<file path="config.mk">
export PLATFORM = ihp-sg13g2
export DESIGN_NAME = mem_arbiter
export DESIGN_NICKNAME = d
export VERILOG_FILES = /design/src/rtl/cpu_pkg.sv /design/src/rtl/rr_arb2.sv /design/src/rtl/mem_arbiter.sv
export SDC_FILE = /design/constraint.sdc
export NUM_CORES = 1
export LEC_CHECK = 0
export ABC_AREA = 1
export BUFFER_PORTS_ARGS = -buffer_cell sg13g2_buf_2
export CELL_PAD_IN_SITES_DETAIL_PLACEMENT = 0
export CELL_PAD_IN_SITES_GLOBAL_PLACEMENT = 2
export CORE_ASPECT_RATIO = 1.2
export CORE_UTILIZATION = 34
export CTS_CLUSTER_SIZE = 6
export DETAILED_ROUTE_END_ITERATION = 16
export GPL_TIMING_DRIVEN = 0
export PLACE_DENSITY = 0.95
export SYNTH_ARGS = -nofsm -noshare
export SYNTH_HDL_FRONTEND = slang
export SYNTH_SLANG_ARGS = --single-unit
export TNS_END_PERCENT = 10
</file>
<file path="constraint.sdc">
create_clock -name clk -period 2.08 [get_ports clk]
set_clock_uncertainty 0.1 [all_clocks]
set_input_delay 0.312 -clock clk [delete_from_list [all_inputs] [get_ports clk]]
set_output_delay 0.312 -clock clk [all_outputs]
set_load 0.01 [all_outputs]
</file>
<file path="src/rtl/cpu_pkg.sv">
// rtl/cpu_pkg.sv - shared state and grant encodings for the memory arbiter
package cpu_pkg;

  typedef enum logic [1:0] {
    ST_IDLE   = 2'd0,
    ST_ACCESS = 2'd1,
    ST_DONE   = 2'd2
  } arb_state_t;

  typedef enum logic {
    GNT_I = 1'b0,
    GNT_D = 1'b1
  } gnt_t;

  localparam int WAIT_W = 8;

endpackage

</file>
<file path="src/rtl/rr_arb2.sv">
// rtl/rr_arb2.sv - two-way alternating grant decision
module rr_arb2
  import cpu_pkg::*;
(
  input  logic i_req,
  input  logic d_req,
  input  gnt_t last,
  output gnt_t gnt
);

  always_comb begin
    gnt = GNT_I;
    if (i_req && d_req) begin
      gnt = (last == GNT_I) ? GNT_D : GNT_I;
    end else if (d_req) begin
      gnt = GNT_D;
    end
  end

endmodule

</file>
<file path="src/rtl/mem_arbiter.sv">
// rtl/mem_arbiter.sv - arbitrates fetch and load/store requests onto one memory port
module mem_arbiter
  import cpu_pkg::*;
#(
  parameter int ADDR_W  = 8,
  parameter int DATA_W  = 16,
  parameter int TIMEOUT = 15
) (
  input  logic              clk,
  input  logic              rst,
  input  logic              i_req,
  input  logic [ADDR_W-1:0] i_addr,
  output logic              i_ack,
  input  logic              d_req,
  input  logic              d_we,
  input  logic [ADDR_W-1:0] d_addr,
  input  logic [DATA_W-1:0] d_wdata,
  output logic              d_ack,
  output logic [DATA_W-1:0] rdata,
  output logic              err,
  output logic              mem_req,
  output logic              mem_we,
  output logic [ADDR_W-1:0] mem_addr,
  output logic [DATA_W-1:0] mem_wdata,
  input  logic [DATA_W-1:0] mem_rdata,
  input  logic              mem_ready
);

  localparam logic [WAIT_W-1:0] WAIT_LAST = WAIT_W'(TIMEOUT - 1);

  arb_state_t        state_q, state_d;
  gnt_t              last_q;
  gnt_t              gnt;
  logic [WAIT_W-1:0] wait_cnt_q;
  logic              take_grant;
  logic              finish;
  logic              timed_out;

  rr_arb2 u_rr_arb2 (
    .i_req (i_req),
    .d_req (d_req),
    .last  (last_q),
    .gnt   (gnt)
  );

  // mem_ready wins over the timeout when both land in the same cycle
  always_comb begin
    state_d    = state_q;
    take_grant = 1'b0;
    finish     = 1'b0;
    timed_out  = 1'b0;
    case (state_q)
      ST_IDLE: begin
        if (i_req || d_req) begin
          take_grant = 1'b1;
          state_d    = ST_ACCESS;
        end
      end
      ST_ACCESS: begin
        if (mem_ready) begin
          finish  = 1'b1;
          state_d = ST_DONE;
        end else if (wait_cnt_q == WAIT_LAST) begin
          finish    = 1'b1;
          timed_out = 1'b1;
          state_d   = ST_DONE;
        end
      end
      ST_DONE: begin
        state_d = ST_IDLE;
      end
      default: begin
        state_d = ST_IDLE;
      end
    endcase
  end

  always_ff @(posedge clk) begin
    if (rst) begin
      state_q    <= ST_IDLE;
      last_q     <= GNT_I;
      wait_cnt_q <= '0;
      mem_req    <= 1'b0;
      mem_we     <= 1'b0;
      mem_addr   <= '0;
      mem_wdata  <= '0;
      i_ack      <= 1'b0;
      d_ack      <= 1'b0;
      rdata      <= '0;
      err        <= 1'b0;
    end else begin
      state_q <= state_d;
      i_ack   <= 1'b0;
      d_ack   <= 1'b0;
      if (take_grant) begin
        last_q     <= gnt;
        wait_cnt_q <= '0;
        mem_req    <= 1'b1;
        mem_we     <= (gnt == GNT_D) && d_we;
        mem_addr   <= (gnt == GNT_D) ? d_addr : i_addr;
        mem_wdata  <= (gnt == GNT_D) ? d_wdata : '0;
      end
      if (state_q == ST_ACCESS) begin
        if (finish) begin
          mem_req <= 1'b0;
          mem_we  <= 1'b0;
          err     <= timed_out;
          rdata   <= (mem_ready && !mem_we) ? mem_rdata : '0;
          i_ack   <= (last_q == GNT_I);
          d_ack   <= (last_q == GNT_D);
        end else begin
          wait_cnt_q <= wait_cnt_q + 1'b1;
        end
      end
    end
  end

endmodule

</file>
==> results of run 1 <==
[worst max-delay path by stage]
stage                         end  slack (ns)
floorplan            mem_wdata[7]        0.90
global placement    mem_wdata[11]        0.59
detailed placement   mem_wdata[7]        0.42
CTS                      rdata[2]        0.50
global route             rdata[8]        0.36
finish                   rdata[2]        0.51
[flip-flops by register name, indices dropped and copies added (netlist names)]
register	count
mem_wdata	16
rdata	16
err	1
mem_addr	8
mem_we	1
last_q	1
i_ack	1
mem_req	1
d_ack	1
wait_cnt_q	8
state_q	2
[cell type report]
cell class / instances / area [µm²] / area share
sequential: 56 / 2740 / 0.459
multi-input combinational: 155 / 1400 / 0.234
timing repair buffer: 111 / 982 / 0.164
tie: 56 / 406 / 0.0680
inverter: 37 / 230 / 0.0385
clock buffer: 9 / 131 / 0.0219
buffer: 9 / 85.3 / 0.0143
[per-layer routing]
metal,vias up,share of wire
Metal1,1199,-
Metal2,953,0.55
Metal3,20,0.44
Metal4,0,0.0083
Metal5,-,0
[critical path, cell delays in order (launching register included)]
cell      delay [ns]
dfrbpq_1        0.22
inv_4           0.04
nand2_2         0.05
nor2_2          0.05
nand2_2         0.09
nand2_2         0.05
inv_2           0.04
nor2_2          0.06
inv_2           0.05
nor2_2          0.07
buf_1           0.20
buf_8           0.13
buf_1           0.15
nand3_1         0.10
o21ai_1         0.06
[power groups by stage]
stage	sequential [W]	clock, W	combinational (W)
after global placement	0.00155	0	0.000186
after global routing	0.00153	0.000436	0.000219
after CTS	0.00153	0.000401	0.000197
after detailed placement	0.00155	0	0.000196
final	0.00153	0.000379	0.000196
after floorplan	0.00156	0	0.0000859
[Yosys cell counts (4+ instances only)]
cell type,instances
a21oi_1,7
inv_1,29
dfrbpq_1,56
inv_2,4
nand2_2,7
nor2_2,5
inv_4,4
o21ai_1,34
a22oi_1,18
nor3_1,9
nand3_1,19
nor2_1,34
buf_1,6
nand2_1,14
[per-stage QoR]
stage | setup slack [ns] | hold WS, ns | total power (W) | util
6_report | 0.508 | 0.144 | 0.00210 | 0.475
5_1_grt | 0.356 | 0.126 | 0.00218 | 0.475
4_1_cts | 0.502 | 0.133 | 0.00213 | 0.475
3_5_place_dp | 0.424 | 0.177 | 0.00175 | 0.464
3_3_place_gp | 0.586 | 0.175 | 0.00173 | 0.456
2_1_floorplan | 0.897 | 0.155 | 0.00164 | -
[logic make-up (layout without fill, tap and decap cells)]
family / count (synthesis) / count (layout)
flops: 56 / 56
other cells: 1 / 56
simple gates: 94 / 94
buf+inv: 46 / 166
compound gates: 61 / 61
==> qor.txt, run 1 <==
Static Leak = 432 nW
Area Overhead vs Synth = 33.8%
Peak Freq = 636 MHz
Clock share of power = 0.180
Slew Limit Headroom = 0.864
Synth area leader = dfrbpq_1
Layout cell share with drive strength beyond 1 = 0.307
Metal2 wire length = 5360 µm
Worst-Margin Slew = 0.341 ns
Complex-gate fraction of the synthesized area = 0.133
Crit start category = flop
# H-tree levels = 3
CP max FO = 8
Postcts setup bufs = 0
Critical path endpoint category = flop
Run status = finished, final reports clean
FF-to-FF Start = wait_cnt_q[5]
Post-route DRC = 0
Initial core utilization = 0.355
RSZ-0062 raised after global routing = no
WL Metal4 = 81 µm
I/O pins = 99
Tapcells = 0
Worst hold path depth = 3
Global routing usage on Metal3 = 0.0921
# clock sinks = 56
First-pass GRT wire length = 14800 µm
Min cycle time layout = 1.57 ns
Commonest cells after routing, fill and taps aside = buf_2 (99), dfrbpq_1 (56), tiehi (56)
Hpwl dp = 8020 µm
GRT Total Usage = 0.0596
Resize count post-CTS = 0
Final Cell Area = 5980 µm²
CP Class = reg2reg
FILL cells = 799
Most used flip-flop cell after synthesis = dfrbpq_1
VDD IR max = 0.00466 V
GP Congestion = 0.510
Hold Startpoint = mem_rdata[4]
Hold Path Sink = rdata[4]
Row cnt = 32
Via density per instance = 5.02
GR Util Metal4 = 0
Top cells by area, synth = dfrbpq_1 (61%), o21ai_1 (6.9%), nor2_1 (5.5%), a22oi_1 (4.4%), nand3_1 (3.9%)
Data arrival time of the worst path = 1.57 ns
RR Endpoint = rdata[2]
Inserted Clock Buffers = 9
Share of power burned in registers = 0.727
Pin count of the biggest net entering global routing = 9
Placeable Area = 12600 µm²
Finished Layout Cells = 433
Longest Clk Path Bufs = 2
IO Port Bufs = 97
Post-Syn Area = 4470 µm²
Worst-Skew Late Latency = 0.24 ns
GR Util Metal2 = 0.153
DIE HEIGHT = 161 µm
GRT busiest layer = Metal2
Via Count = 2172
Register bit total from synthesis = 56
CP startpoint = wait_cnt_q[5]
Initial antenna violation count = 0
Post-DP Area = 5850 µm²
Synth Instances = 258
Ant diodes = 0
CTS clk-pin slew, worst paths = 0.06 ns
Detailed Route WL = 9740 µm
Final Setup Violations = 0
Distinct cell type count after synthesis = 24
Final hold vios = 0
TNS Setup = 0 ns
Vias in the first global route = 2289
Die area = 22400 µm²
Worst R2R Setup Slack = 0.51 ns
Synthesis Warnings = 1
Cell internal pwr = 0.00175 W
Post-Place Cells = 424
Drt pass-1 iters = 4
WP data required = 2.08 ns
Largest family of logic cells by synthesized area = simple AND/OR/NAND/NOR gates
Reg2reg path depth = 14
Pins Over Slew Limit = 0
Post-DR wirelength/cell = 22.5 µm
Metal3 Wirelength = 4300 µm
CTS tree = done
Switching share of power = 0.166
Hold Crit Class = in2reg
Leading cell type in the layout, fill and taps excluded = buf_2
Xor-xnor portion of the synthesized cell area = 0
Drt initial violations = 79
Net Sw Power = 0.000350 W
MaxCap Viol Count = 0
Die Width = 140 µm
Pwr Density = 352 nW/µm²
Mean Syn Cell Area = 17.3 µm²
Simple-Gate Fraction of Synth Area = 0.180
Top-area cell type share of the netlist area = 0.614
Combinational Power Share = 0.093
ANT nets after route = 0
Gr ovfl total = 0
Mux contribution to synthesized area = 0
Seq/Total Area, Yosys = 0.614
Max-fanout violation count = 0
Final Cycle Share = 0.756
CTS root buf = buf_4
Final nets = 489
Hold-fix buffer count after cts = 0
(Power assumes the default switching activity.)
==> inputs of run 2 (changes only) <==
--- a/config.mk
+++ b/config.mk
@@ -10,11 +10,11 @@
 export CELL_PAD_IN_SITES_DETAIL_PLACEMENT = 0
 export CELL_PAD_IN_SITES_GLOBAL_PLACEMENT = 2
 export CORE_ASPECT_RATIO = 1.2
-export CORE_UTILIZATION = 34
+export CORE_UTILIZATION = 32
 export CTS_CLUSTER_SIZE = 6
 export DETAILED_ROUTE_END_ITERATION = 16
 export GPL_TIMING_DRIVEN = 0
-export PLACE_DENSITY = 0.95
+export PLACE_DENSITY = 0.91
 export SYNTH_ARGS = -nofsm -noshare
 export SYNTH_HDL_FRONTEND = slang
 export SYNTH_SLANG_ARGS = --single-unit
==> constraint.sdc (replaced) <==
create_clock -name clk -period 1.6 [get_ports clk]
set_clock_uncertainty 0.1 [all_clocks]
set_input_delay 0.24 -clock clk [delete_from_list [all_inputs] [get_ports clk]]
set_output_delay 0.24 -clock clk [all_outputs]
set_load 0.01 [all_outputs]
==> run 2 against run 1 <==
Compared with the run above:
- non-clock buffer count unchanged
- utilization is 2.8 points lower
- via count is 3.5% lower
- first-iteration DRC count down 5.1%
- cell area about the same
- combinational power up 31%
- flip-flop and latch count is the same
- largest power group unchanged
- sequential share of layout area is essentially flat
- worst hold slack worse by 0.076 ns
==> qor.txt, run 2 (synthesis gave the netlist of run 1 again) <==
Initial antenna violation count = 0 (unchanged)
Switching share of power = 0.168 (+0.00188)
Pins Over Slew Limit = 0 (unchanged)
Drt initial violations = 75 (-5.1%)
Tapcells = 0 (unchanged)
Post-Place Setup Slack = 0.00757 ns (-0.416 ns)
Die area = 23500 µm² (+4.8%)
Worst-Margin Slew = 0.348 ns (+0.00781 ns)
Net Sw Power = 0.000461 W (+32%)
TNS Setup = 0 ns (unchanged)
Placeable Area = 13400 µm² (+6.5%)
Min cycle time layout = 1.47 ns (-0.0981 ns)
WP data required = 1.61 ns (-0.47 ns)
Share of power burned in registers = 0.724 (-0.003)
RSZ-0062 raised after global routing = no
Post-DR wirelength/cell = 22.8 µm (+1.3%)
Hold-fix buffer count after cts = 0 (unchanged)
Layout cell share with drive strength beyond 1 = 0.314 (+0.00693)
# clock sinks = 56 (unchanged)
Area Overhead vs Synth = 34.0% (about the same)
GP Congestion = 0.531 (+4.1%)
Gr ovfl total = 0 (unchanged)
Peak Freq = 678 MHz (+6.7%)
Via Count = 2097 (-3.5%)
I/O pins = 99 (unchanged)
Hold Crit Class = in2reg
GRT busiest layer = Metal2
CTS tree = done
Post-route DRC = 0 (unchanged)
Cell internal pwr = 0.00228 W (+30%)
CTS clk-pin slew, worst paths = 0.05 ns (about the same)
Biggest regs = mem_wdata: 16 flops, rdata: 16 flops
Via density per instance = 4.84 (-3.5%)
CP Class = reg2reg
# H-tree levels = 3 (unchanged)
VDD IR max = 0.0112 V (+140%)
Max-fanout violation count = 0 (unchanged)
Final Cycle Share = 0.921 (+0.165)
Final Cell Area = 5980 µm² (about the same)
Ant diodes = 0 (unchanged)
Crit start category = flop
First-pass GRT wire length = 14800 µm (unchanged)
CTS root buf = buf_4
Pwr Density = 458 nW/µm² (+30%)
Global routing usage on Metal3 = 0.0991 (+0.00699)
Longest Clk Path Bufs = 2 (unchanged)
Setup WS post-layout = 0.126 ns (-0.382 ns)
ANT nets after route = 0 (unchanged)
DIE HEIGHT = 164 µm (+2.4%)
Postcts setup bufs = 0 (unchanged)
CP top delay family = buffers and inverters
Vias in the first global route = 2208 (-3.5%)
Critical path endpoint category = flop
GR Util Metal4 = 0 (unchanged)
Post-DP Area = 5850 µm² (unchanged)
Cells along the critical path = a21oi_2 > buf_1 > inv_4 > buf_1 > nor2_2 > buf_2 > buf_1 > a22oi_1 > nor2_1
Initial core utilization = 0.333 (-0.0215)
Peak per-stage delay on the critical path = 0.21 ns (about the same)
FILL cells = 865 (+8.3%)
Inserted Clock Buffers = 9 (unchanged)
Slowest cell on crit path = dfrbpq_1
Die Width = 143 µm (+2.3%)
Final hold vios = 0 (unchanged)
Clock share of power = 0.182 (+0.002)
Pin count of the biggest net entering global routing = 9 (unchanged)
GR Util Metal2 = 0.137 (-0.0166)
Final nets = 489 (unchanged)
Flip-flop and latch area = 2740 µm² (unchanged)
Leading cell type in the layout, fill and taps excluded = buf_2
Combinational Power Share = 0.094 (about the same)
Static Leak = 483 nW (+12%)
Worst-Skew Late Latency = 0.24 ns (about the same)
Run status = finished, final reports clean
MaxCap Viol Count = 0 (unchanged)
Slew Limit Headroom = 0.861 (-0.00311)
Post-Place Cells = 424 (unchanged)
Finished Layout Cells = 433 (unchanged)
GRT Total Usage = 0.0580 (-0.00156)
Most frequent CP cell = buf_1
Crit path buf inv count = 5 (-1)
Resize count post-CTS = 0 (unchanged)
IO Port Bufs = 97 (unchanged)
Tot Pwr = 0.00274 W (+30%)
Drt pass-1 iters = 4 (unchanged)
Data arrival time of the worst path = 1.48 ns (-0.09 ns)
Multi-input gate area = 1400 µm² (unchanged)
Detailed Route WL = 9860 µm (+1.3%)
Row cnt = 33 (+3.1%)
Final Setup Violations = 0 (unchanged)
CP max FO = 8 (unchanged)
Commonest cells after routing, fill and taps aside = buf_2 (102), dfrbpq_1 (56), tiehi (56)
Hpwl dp = 8070 µm (+0.52%)
## run 2: cell count changes in the layout (fill, tap and decap cells not counted)
| cell | change |
|---|---|
| buf_1 | -3 |
| buf_2 | +3 |
## run 2: worst reg2reg max path, delay by kind of cell, from the launching register on
family                 cells  stage delay, ns
AND/OR/NAND/NOR            2            0.16
flip-flops                 1            0.21
buffers and inverters      5            0.70
AO/OA/AOI/OAI              2            0.18
## run 2: per-layer routing
metal	routed length (µm)	vias up	share of wire
Metal1	-	1197	-
Metal2	5120	890	0.52
Metal3	4730	10	0.48
Metal4	17	0	0.0017
Metal5	0	-	0
## run 2: area by class of cell
class | instances | area share
plain buffers | 9 | 0.0143
clock buffers | 9 | 0.0218
inverters | 37 | 0.0385
multi-input cells | 155 | 0.234
flip-flops and latches | 56 | 0.458
tie cells | 56 | 0.0679
repair buffers | 111 | 0.165
## run 2: worst paths after layout
kind	startpoint	end	slack, ns	cells past startpoint
worst min register to register	last_q	i_ack	0.19	1
worst max register to register	last_q	mem_wdata[8]	0.13	9
worst max-delay path	last_q	mem_wdata[8]	0.13	9
worst min-delay path	mem_rdata[5]	rdata[5]	0.07	3
## run 2: power groups by stage
stage | Sequential [W] | Clock (W) | Combinational, W
2_1_floorplan | 0.00202 | 0 | 0.000112
3_3_place_gp | 0.00201 | 0 | 0.000244
3_5_place_dp | 0.00201 | 0 | 0.000258
4_1_cts | 0.00199 | 0.000522 | 0.000259
5_1_grt | 0.00199 | 0.000571 | 0.000288
6_report | 0.00199 | 0.000499 | 0.000257
## run 2: per-stage QoR
stage          hold WS, ns   util
2_1_floorplan        0.155      -
3_3_place_gp         0.179  0.428
3_5_place_dp         0.181  0.436
4_1_cts             0.0543  0.446
5_1_grt             0.0364  0.446
6_report            0.0681  0.446
==> inputs of run 3 (changes only) <==
--- a/config.mk
+++ b/config.mk
@@ -15,6 +15,7 @@
 export DETAILED_ROUTE_END_ITERATION = 16
 export GPL_TIMING_DRIVEN = 0
 export PLACE_DENSITY = 0.91
+export SETUP_SLACK_MARGIN = 0.15
 export SYNTH_ARGS = -nofsm -noshare
 export SYNTH_HDL_FRONTEND = slang
 export SYNTH_SLANG_ARGS = --single-unit
==> run 3 against run 2 <==
Compared with the run above:
- non-clock buffer count unchanged
- final cell count unchanged
- sequential share of layout area decreased by 0.14 points
- wire length about the same
- worst hold slack about the same
- first-iteration DRC count decreased by 6.7%
- global-route usage about the same
- largest cell class unchanged
- largest power group unchanged
==> qor.txt, run 3 (synthesis gave the netlist of run 1 again) <==
Reg2reg path depth = 14 (+5)
WP data required = 1.61 ns (about the same)
Final Cycle Share = 0.845 (-0.0762)
GRT busiest layer = Metal2
GR Util Metal4 = 0 (unchanged)
Run status = finished, final reports clean
DIE HEIGHT = 164 µm (unchanged)
Longest Clk Path Bufs = 2 (unchanged)
Worst-Margin Slew = 0.351 ns (+0.00247 ns)
Post-DP Area = 5850 µm² (unchanged)
Hold Startpoint = mem_rdata[5]
CP max FO = 8 (unchanged)
Data arrival time of the worst path = 1.36 ns (-0.12 ns)
Worst hold path depth = 3 (unchanged)
Crit start category = flop
Minimum hold slack = 0.0678 ns (-0.000313 ns)
Placeable Area = 13400 µm² (unchanged)
Ant diodes = 0 (unchanged)
Final nets = 489 (unchanged)
FF-to-FF Start = wait_cnt_q[5]
CTS tree = done
First-pass GRT wire length = 14800 µm (about the same)
Hold-fix buffer count after cts = 0 (unchanged)
Peak Freq = 740 MHz (+9.0%)
Critical path endpoint category = flop
Postcts setup bufs = 0 (unchanged)
Share of power burned in registers = 0.724 (about the same)
Switching share of power = 0.168 (-0.000504)
Cells along the critical path = inv_4 > nand2_2 > nor2_2 > nand2_2 > nand2_2 > inv_2 > nor2_2 > inv_2 > nor2_2 > buf_8 > buf_8 > buf_2 > nand3_1 > o21ai_1
Commonest cells after routing, fill and taps aside = buf_2 (104), tiehi (56), dfrbpq_1 (55)
Static Leak = 482 nW (-0.23%)
Pwr Density = 457 nW/µm² (-0.30%)
Inserted Clock Buffers = 9 (unchanged)
# clock sinks = 56 (unchanged)
Worst-Skew Late Latency = 0.23 ns (about the same)
Drt initial violations = 70 (-6.7%)
Finished Layout Cells = 433 (unchanged)
Hpwl dp = 8070 µm (unchanged)
CP Class = reg2reg
Die Width = 143 µm (unchanged)
Slew Limit Headroom = 0.860 (-0.000985)
Post-DR wirelength/cell = 22.8 µm (about the same)
Layout cell share with drive strength beyond 1 = 0.323 (+0.00924)
Post-route DRC = 0 (unchanged)
Util after Layout = 0.448 (+0.00162)
Via density per instance = 4.86 (+0.29%)
Combinational Power Share = 0.094 (about the same)
GRT Total Usage = 0.0580 (about the same)
Global routing usage on Metal3 = 0.0993 (+0.000153)
Slowest cell on crit path = dfrbpq_1
Gr ovfl total = 0 (unchanged)
Pins Over Slew Limit = 0 (unchanged)
VDD IR max = 0.0112 V (about the same)
Via Count = 2103 (+0.29%)
Peak per-stage delay on the critical path = 0.22 ns (about the same)
IO Port Bufs = 97 (unchanged)
# H-tree levels = 3 (unchanged)
Final Cell Area = 6010 µm² (+0.36%)
Initial antenna violation count = 0 (unchanged)
Pin count of the biggest net entering global routing = 9 (unchanged)
CTS clk-pin slew, worst paths = 0.06 ns (about the same)
Final Setup Violations = 0 (unchanged)
Die area = 23500 µm² (unchanged)
Area Overhead vs Synth = 34.4%
Vias in the first global route = 2210 (+0.091%)
Hold Crit Class = in2reg
Net Sw Power = 0.000460 W (-0.24%)
TNS Setup = 0 ns (unchanged)
Min cycle time layout = 1.35 ns (-0.122 ns)
GP Congestion = 0.531 (unchanged)
Max-fanout violation count = 0 (unchanged)
Clock share of power = 0.181 (about the same)
CTS root buf = buf_4
RSZ-0062 raised after global routing = yes
Post-Place Cells = 424 (unchanged)
Tapcells = 0 (unchanged)
CP startpoint = wait_cnt_q[5]
ANT nets after route = 0 (unchanged)
GR Util Metal2 = 0.136 (-0.000391)
Initial core utilization = 0.333 (unchanged)
Final hold vios = 0 (unchanged)
Cell internal pwr = 0.00228 W (+0.12%)
Leading cell type in the layout, fill and taps excluded = buf_2
Drt pass-1 iters = 4 (unchanged)
I/O pins = 99 (unchanged)
Row cnt = 33 (unchanged)
Detailed Route WL = 9860 µm (about the same)
MaxCap Viol Count = 0 (unchanged)
Biggest regs = mem_wdata: 16 flops, rdata: 16 flops
## run 3: changes by cell type in the layout (fill, tap and decap cells not counted)
cell	previous run	this run
buf_1	17	14
dfrbpq_2	0	1
dfrbpq_1	56	55
buf_2	102	104
buf_8	1	2
## run 3: final cells by class
cell class	instances	area, µm²
Clock buffer	9	131
Fill cell	866	7410
Sequential cell	56	2750
Buffer	9	85.3
Multi-Input combinational cell	155	1400
Timing Repair Buffer	111	1010
Tie cell	56	406
Inverter	37	230
## run 3: final timing paths
check                   to  slack (ns)
setup / recovery  rdata[6]        0.25
hold / removal    rdata[5]        0.07
setup reg to reg  rdata[6]        0.25
hold reg to reg      i_ack        0.19
## run 3: through the flow
stage / total power, W / worst slack, ns
finish: 0.00274 / 0.248
global route: 0.00285 / 0.0892
CTS: 0.00277 / 0.113
detailed placement: 0.00227 / 0.00757
global placement: 0.00226 / 0.168
floorplan: 0.00213 / 0.489
## run 3: routing by layer
layer / up-vias / wire length, µm
Metal5: - / 0
Metal4: 0 / 32
Metal3: 19 / 4730
Metal2: 885 / 5100
Metal1: 1199 / -
## run 3: power groups by stage
stage | Clock (W) | Combinational [W] | Sequential (W)
after detailed placement | 0 | 0.000258 | 0.00201
after floorplan | 0 | 0.000112 | 0.00202
final | 0.000498 | 0.000259 | 0.00199
after global routing | 0.000571 | 0.000291 | 0.00199
after CTS | 0.000522 | 0.000260 | 0.00199
after global placement | 0 | 0.000244 | 0.00201
## run 3: what timing repair did
action / 4_1_cts / 5_1_grt
hold endpoints to repair: 0 / 0
setup endpoints to repair: 18 / 25
resized for setup: 3 / 6
## run 3: critical path: cells and delay by family, from the launching register on
family / cells / cell delay, ns
simple gates: 7 / 0.44
buf+inv: 6 / 0.40
compound gates: 1 / 0.05
flops: 1 / 0.22
